--- src/rtl/length_fetch_scheduler.sv ---
// Shared-ROM fetch scheduler: streams MATRIX_NUM matrices of per-channel
// segments from one ROM into CHANNEL_NUM credit-controlled FIFOs.
// Ports:
//   clk, rst        clock, async active-high reset
//   start           one-cycle run request (ignored unless idle)
//   base_addr       per-channel start address, slice i = [i*ADDR_W +: ADDR_W]
//   seg_len         per-channel words per matrix, same slicing
//   fifo_pop        per-channel consumer read strobe (credit return)
//   rom_addr        shared ROM address (combinational on an issue cycle)
//   rom_data        ROM word, valid one cycle after rom_addr
//   fifo_din        write data to all FIFOs
//   fifo_wr_en      one-hot-or-zero FIFO write strobe
//   matrix          index of the matrix being fetched
//   busy, done      run in progress / one-cycle completion pulse
module length_fetch_scheduler #(
    parameter int unsigned CHANNEL_NUM = 8,
    parameter int unsigned CHANNEL_LOG = 3,
    parameter int unsigned ADDR_W      = 9,
    parameter int unsigned DATA_W      = 8,
    parameter int unsigned FIFO_DEPTH  = 16,
    parameter int unsigned MATRIX_NUM  = 3
) (
    input  logic                          clk,
    input  logic                          rst,
    input  logic                          start,
    input  logic [CHANNEL_NUM*ADDR_W-1:0] base_addr,
    input  logic [CHANNEL_NUM*ADDR_W-1:0] seg_len,
    input  logic [CHANNEL_NUM-1:0]        fifo_pop,
    output logic [ADDR_W-1:0]             rom_addr,
    input  logic [DATA_W-1:0]             rom_data,
    output logic [DATA_W-1:0]             fifo_din,
    output logic [CHANNEL_NUM-1:0]        fifo_wr_en,
    output logic [1:0]                    matrix,
    output logic                          busy,
    output logic                          done
);

    localparam int unsigned             CREDIT_W    = $clog2(FIFO_DEPTH + 1);
    localparam logic [CREDIT_W-1:0]     CREDIT_MAX  = CREDIT_W'(FIFO_DEPTH);
    localparam logic [CHANNEL_LOG-1:0]  LAST_CH     = CHANNEL_LOG'(CHANNEL_NUM - 1);
    localparam logic [1:0]              LAST_MATRIX = 2'(MATRIX_NUM - 1);

    typedef enum logic [1:0] {IDLE, FETCH, DRAIN, DONE} state_t;

    state_t                   state, state_nxt;
    logic [ADDR_W-1:0]        addr_q      [CHANNEL_NUM];
    logic [ADDR_W-1:0]        remaining_q [CHANNEL_NUM];
    logic [ADDR_W-1:0]        seg_q       [CHANNEL_NUM];
    logic [CREDIT_W-1:0]      credit_q    [CHANNEL_NUM];
    logic [CHANNEL_LOG-1:0]   last_grant, grant, tag_ch;
    logic                     tag_valid, issue, all_done, load, advance;
    logic [CHANNEL_NUM-1:0]   eligible;
    logic [ADDR_W-1:0]        rom_addr_q;

    assign load    = (state == IDLE) && start;
    assign advance = (state == DRAIN) && !tag_valid && (matrix < LAST_MATRIX);

    // Eligibility and end-of-matrix detection
    always_comb begin
        all_done = 1'b1;
        eligible = '0;
        for (int unsigned i = 0; i < CHANNEL_NUM; i++) begin
            eligible[i] = (remaining_q[i] != '0) && (credit_q[i] != '0);
            if (remaining_q[i] != '0) all_done = 1'b0;
        end
    end

    // Round-robin search starting just after the last granted channel
    always_comb begin
        logic [CHANNEL_LOG-1:0] idx;
        issue = 1'b0;
        grant = '0;
        idx   = '0;
        for (int unsigned k = 0; k < CHANNEL_NUM; k++) begin
            idx = CHANNEL_LOG'((32'(last_grant) + 32'd1 + k) % CHANNEL_NUM);
            if (!issue && eligible[idx]) begin
                issue = 1'b1;
                grant = idx;
            end
        end
        if (state != FETCH) issue = 1'b0;
    end

    // State register
    always_ff @(posedge clk or posedge rst) begin
        if (rst) state <= IDLE;
        else     state <= state_nxt;
    end

    // Next-state logic
    always_comb begin
        state_nxt = state;
        case (state)
            IDLE:    if (start) state_nxt = FETCH;
            FETCH:   if (all_done) state_nxt = DRAIN;
            DRAIN:   if (!tag_valid) state_nxt = (matrix < LAST_MATRIX) ? FETCH : DONE;
            DONE:    state_nxt = IDLE;
            default: state_nxt = IDLE;
        endcase
    end

    // Outputs: status decode, write strobe from the registered tag, ROM address
    always_comb begin
        busy       = (state != IDLE);
        done       = (state == DONE);
        fifo_wr_en = '0;
        fifo_din   = '0;
        if (tag_valid) begin
            fifo_wr_en[tag_ch] = 1'b1;
            fifo_din           = rom_data;
        end
        rom_addr = issue ? addr_q[grant] : rom_addr_q;
    end

    // Per-channel address, remaining count and credit bookkeeping
    always_ff @(posedge clk or posedge rst) begin
        if (rst) begin
            for (int unsigned i = 0; i < CHANNEL_NUM; i++) begin
                addr_q[i]      <= '0;
                remaining_q[i] <= '0;
                seg_q[i]       <= '0;
                credit_q[i]    <= CREDIT_MAX;
            end
            matrix     <= '0;
            last_grant <= LAST_CH;
            tag_valid  <= 1'b0;
            tag_ch     <= '0;
            rom_addr_q <= '0;
        end else begin
            tag_valid <= issue;
            if (issue) begin
                tag_ch     <= grant;
                last_grant <= grant;
                rom_addr_q <= addr_q[grant];
            end
            for (int unsigned i = 0; i < CHANNEL_NUM; i++) begin
                if (load) begin
                    addr_q[i]      <= base_addr[i*ADDR_W +: ADDR_W];
                    remaining_q[i] <= seg_len[i*ADDR_W +: ADDR_W];
                    seg_q[i]       <= seg_len[i*ADDR_W +: ADDR_W];
                    credit_q[i]    <= CREDIT_MAX;
                end else begin
                    if (issue && (grant == CHANNEL_LOG'(i))) begin
                        addr_q[i]      <= addr_q[i] + 1'b1;
                        remaining_q[i] <= remaining_q[i] - 1'b1;
                        // A same-cycle pop cancels the issue's credit use
                        if (!fifo_pop[i]) credit_q[i] <= credit_q[i] - 1'b1;
                    end else begin
                        if (advance) remaining_q[i] <= seg_q[i];
                        if (fifo_pop[i] && (credit_q[i] != CREDIT_MAX))
                            credit_q[i] <= credit_q[i] + 1'b1;
                    end
                end
            end
            if (load)         matrix <= '0;
            else if (advance) matrix <= matrix + 2'd1;
        end
    end

endmodule
--- config.mk ---
export PLATFORM = asap7
export DESIGN_NAME = length_fetch_scheduler
export DESIGN_NICKNAME = d
export VERILOG_FILES = /design/src/rtl/length_fetch_scheduler.sv
export SDC_FILE = /design/constraint.sdc
export NUM_CORES = 1
export LEC_CHECK = 0
export ABC_AREA = 1
export BUFFER_PORTS_ARGS = -buffer_cell BUFx2_ASAP7_75t_R
export CORE_MARGIN = 1.5
export CORE_UTILIZATION = 40
export CORNER = TC
export DETAILED_ROUTE_END_ITERATION = 6
export PLACE_DENSITY = 0.59
export SYNTH_ARGS = -nofsm -noshare
export SYNTH_HDL_FRONTEND = slang
export SYNTH_SLANG_ARGS = --single-unit
--- constraint.sdc ---
# times in ps, capacitances in fF
create_clock -name clk -period 1521 [get_ports clk]
set_clock_uncertainty 10 [all_clocks]
set_input_delay 76.05 -clock clk [delete_from_list [all_inputs] [get_ports clk]]
set_output_delay 76.05 -clock clk [all_outputs]
set_load 3 [all_outputs]
==> out/qor.yml <==
run_status:
  status: "complete, no violations"
power:
  p_seq_frac: 0.269
  power_frac_comb: 0.636
  p_int_mw: 0.9137
  irDropWorstVdd_mv: 1.691
  p_per_area_nw_per_um2: 5311
  swShare: 0.4903
  p_leak_nw: 226.3
  p_sw_mw: 0.8791
  clkPwrFrac: 0.095
floorplanning:
  initial_utilization: 0.4065
  fp.coreArea_um2: 737.7
  die_area_um2: 923.1
  ioPinCount: 192
  die_w_um: 30.38
  fp-row-count: 100
  die_h_um: 30.38
placement:
  place_congestion: 0.5716
  hpwl_um: 4939
  dpl_cell_area_um2: 325.6
  port_buffers: 191
routing:
  vias: 20750
  avgRoutedWirePerCell_um: 2.303
  antenna_left: 0
  drt-vias-per-instance: 7.095
  drtIter0Drc: 381
  drc: 0
  dr.pass1.iters: 4
  drt-total-wl_um: 6735
clocking:
  cts_root_buf: "BUFx8"
  clk_pin_slew_worst_paths_ps: 17
  htree_levels: 1
  cts_tree: "done"
  clk_path_buf_depth: 3
  insertion_delay_ps: 92
  cts_buffers: 18
  cts_num_sinks: 276
  postCtsSetupBuffers: 0
cells_and_area:
  n_fill_cell: 3797
  final_util: 0.4576
  drive_gt1_frac: 0.2427
  syn2layout_area_growth_pct: 12.55
  fin_area_um2: 337.6
  diodes: 0
  nets: 2843
synth:
  synth_xor_area_frac: 0.07807
  netlist_area_um2: 299.9
  synthArstFlopShare: 1.000
  synth_fa_ha_area_frac: 0.01089
  ys.flop_type: "DFFASRHQNx1"
  syn-instance-count: 2203
  yosysSeqAreaShare: 0.3488
  yosysWarnings: 1
  synth_cell_type_count: 37
  synth_largest_area_cell: "DFFASRHQNx1"
  synth.top_cell.area_share: 0.3488
  synth_comb_area_leader: "compound AO/OA/AOI/OAI gates"
  synth_simple_gate_area_frac: 0.2502
  synth_seq_cells: 276
  ys_top_cells_by_area: "DFFASRHQNx1, NOR2x1, AOI21x1"
  synth_compound_area_frac: 0.2529
  syn_area_per_cell_um2: 0.1361
worst_setup_path:
  arrival_ps: 1112
  crit_type: "reg2reg"
  required_ps: 1576
  critPathCapture: "credit_q[23]"
  r2r_slack_ps: 464
  rr_worst_depth: 19
  path_max_fanout: 24
  start_kind: "register"
  critical_path.startpoint: "last_grant[1]"
  cp-end-kind: "register"
  r2r_end: "credit_q[23]"
  r2r-start: "last_grant[1]"
global_route:
  grt_max_degree: 115
  grtUsagem3: 0.1741
  top_usage_layer: "M2"
  first_global_vias: 19030
  use_m4: 0.01544
  use_m2: 0.2144
  grt_usage: 0.08614
  grt_overflow: 0
  grt_pass1_wl_um: 10470
timing:
  whs_ps: 6.345
  hold_viol_final: 0
  max_freq_ghz: 0.9459
  fin_crit_ps: 1057
  rsz0062_at_grt: "no"
  min_period_over_period: 0.6951
  worst_slew_pin_slew_ps: 259.2
  final.setup.tns_ps: 0
  finalMaxSlewViolations: 0
  setup_violations: 0
  relSlewSlack: 0.1901
worst_hold_path:
  hp-class: "in2async"
job:
  drv_cap: 0
==> through the flow <==
step | total power, mW | setup WS [ps] | std cells
6_report | 1.793 | 463.8 | 2925
5_1_grt | 1.869 | 422.6 | 2925
4_1_cts | 1.800 | 470.5 | 2924
3_5_place_dp | 1.624 | 473.8 | 2825
3_3_place_gp | 1.612 | 487.9 | 2825
2_1_floorplan | 1.516 | 370.6 | 2478
==> worst min-delay path by stage <==
stage	startpoint	endpoint	slack [ps]
5_1_grt	seg_len[2]	seg_q[65]	1
2_1_floorplan	remaining_q[69]	remaining_q[69]	50
3_3_place_gp	remaining_q[32]	remaining_q[32]	53
4_1_cts	seg_len[2]	seg_q[65]	0.8
3_5_place_dp	remaining_q[32]	remaining_q[32]	53
6_report	rst	addr_q[16]	6
==> synth_stat cells (all sizes together), types with 12 or more instances <==
cell and count:
AND3 36, AND2 89, XOR2 124, AO21 223
OA21 42, OR3 33, OAI22 21, FA 16
AOI21 187, NOR2 277, NAND2 260, INV 193
DFFASRHQN 276, AOI22 56, XNOR2 22, NOR3 12
NAND3 51, OAI21 141, BUF 108
==> state kept, by name (all words and copies together), names as in the netlist <==
name and cells:
addr_q 72, last_grant 3, matrix 2, credit_q 40
state 2, rom_addr_q 9, remaining_q 72, tag_valid 1
tag_ch 3, seg_q 72
==> cells in the final DEF, fill, tap and decap left out, types with 16 or more instances in the layout <==
master,netlist,layout
DFFASRHQNx1,276,276
TIEHIx1,1,276
BUFx2,76,266
NOR2x1,265,265
NAND2x1,237,237
AO21x1,223,223
AOI21x1,187,187
INVx1,180,178
OAI21x1,141,141
XOR2x2,124,124
AND2x2,89,89
AOI22x1,56,56
NAND3x1,47,47
OA21x2,42,42
AND3x1,36,36
OR3x1,33,33
NAND2x2,23,23
XNOR2x2,22,22
OAI22x1,21,21
FAx1,16,16
BUFx16f,0,16
==> layer usage <==
| metal | up-vias | wire length [µm] |
|---|---|---|
| M6 | 0 | 0 |
| M4 | 134 | 480 |
| M1 | 7853 | - |
| M2 | 11830 | 2807 |
| M3 | 934 | 3270 |
| M5 | 0 | 177 |
| M7 | - | 0 |
==> power groups by stage <==
stage / clock network [mW] / logic [mW] / registers [mW]
after floorplan: 0 / 1.04 / 0.472
after global placement: 0 / 1.13 / 0.486
after detailed placement: 0 / 1.14 / 0.488
after CTS: 0.174 / 1.14 / 0.483
after global routing: 0.180 / 1.20 / 0.491
final: 0.171 / 1.14 / 0.482
==> critical path, stage by stage, from the launching register on <==
cell	delay, ps
DFFASRHQNx1	123
XOR2x2	93
INVx2	56
XOR2x2	51
INVx2	17
OAI21x1	14
NAND2x1	40
NAND3x2	28
NOR2x2	27
NAND2x2	23
NOR2x2	23
AOI21x1	60
NAND3x2	89
INVx3	75
NAND2x2	87
FAx1	68
FAx1	45
XNOR2x2	43
XOR2x2	27
OAI21x1	12
==> repair_timing <==
action / in CTS / in global routing
resized for setup: 0 / 0
hold buffers: 69 / 1
endpoints found under the hold margin: 119 / 1
endpoints found under the setup margin: 0 / 0
==> area by class of cell <==
cell class,count,area [µm²],area share
repair buffers,274,20.28,0.06008
well taps,251,7.319,0.02168
flip-flops and latches,276,104.6,0.3099
inverters,193,8.777,0.02600
clock inverters,2,0.1604,0.0004751
multi-input cells,1625,177.6,0.5261
clock buffers,28,6.751,0.02000
tie cells,276,12.07,0.03576
==> kinds of logic after synthesis <==
group                      count (synthesis)
xor gates and xnor gates                 146
other                                      1
DFF                                      276
AOI/OAI and AO/OA                        688
adders and majority gates                 16
and+or+nand+nor                          775
buffers and inverters                    301
Note: power is estimated with default switching activity, not from simulation.
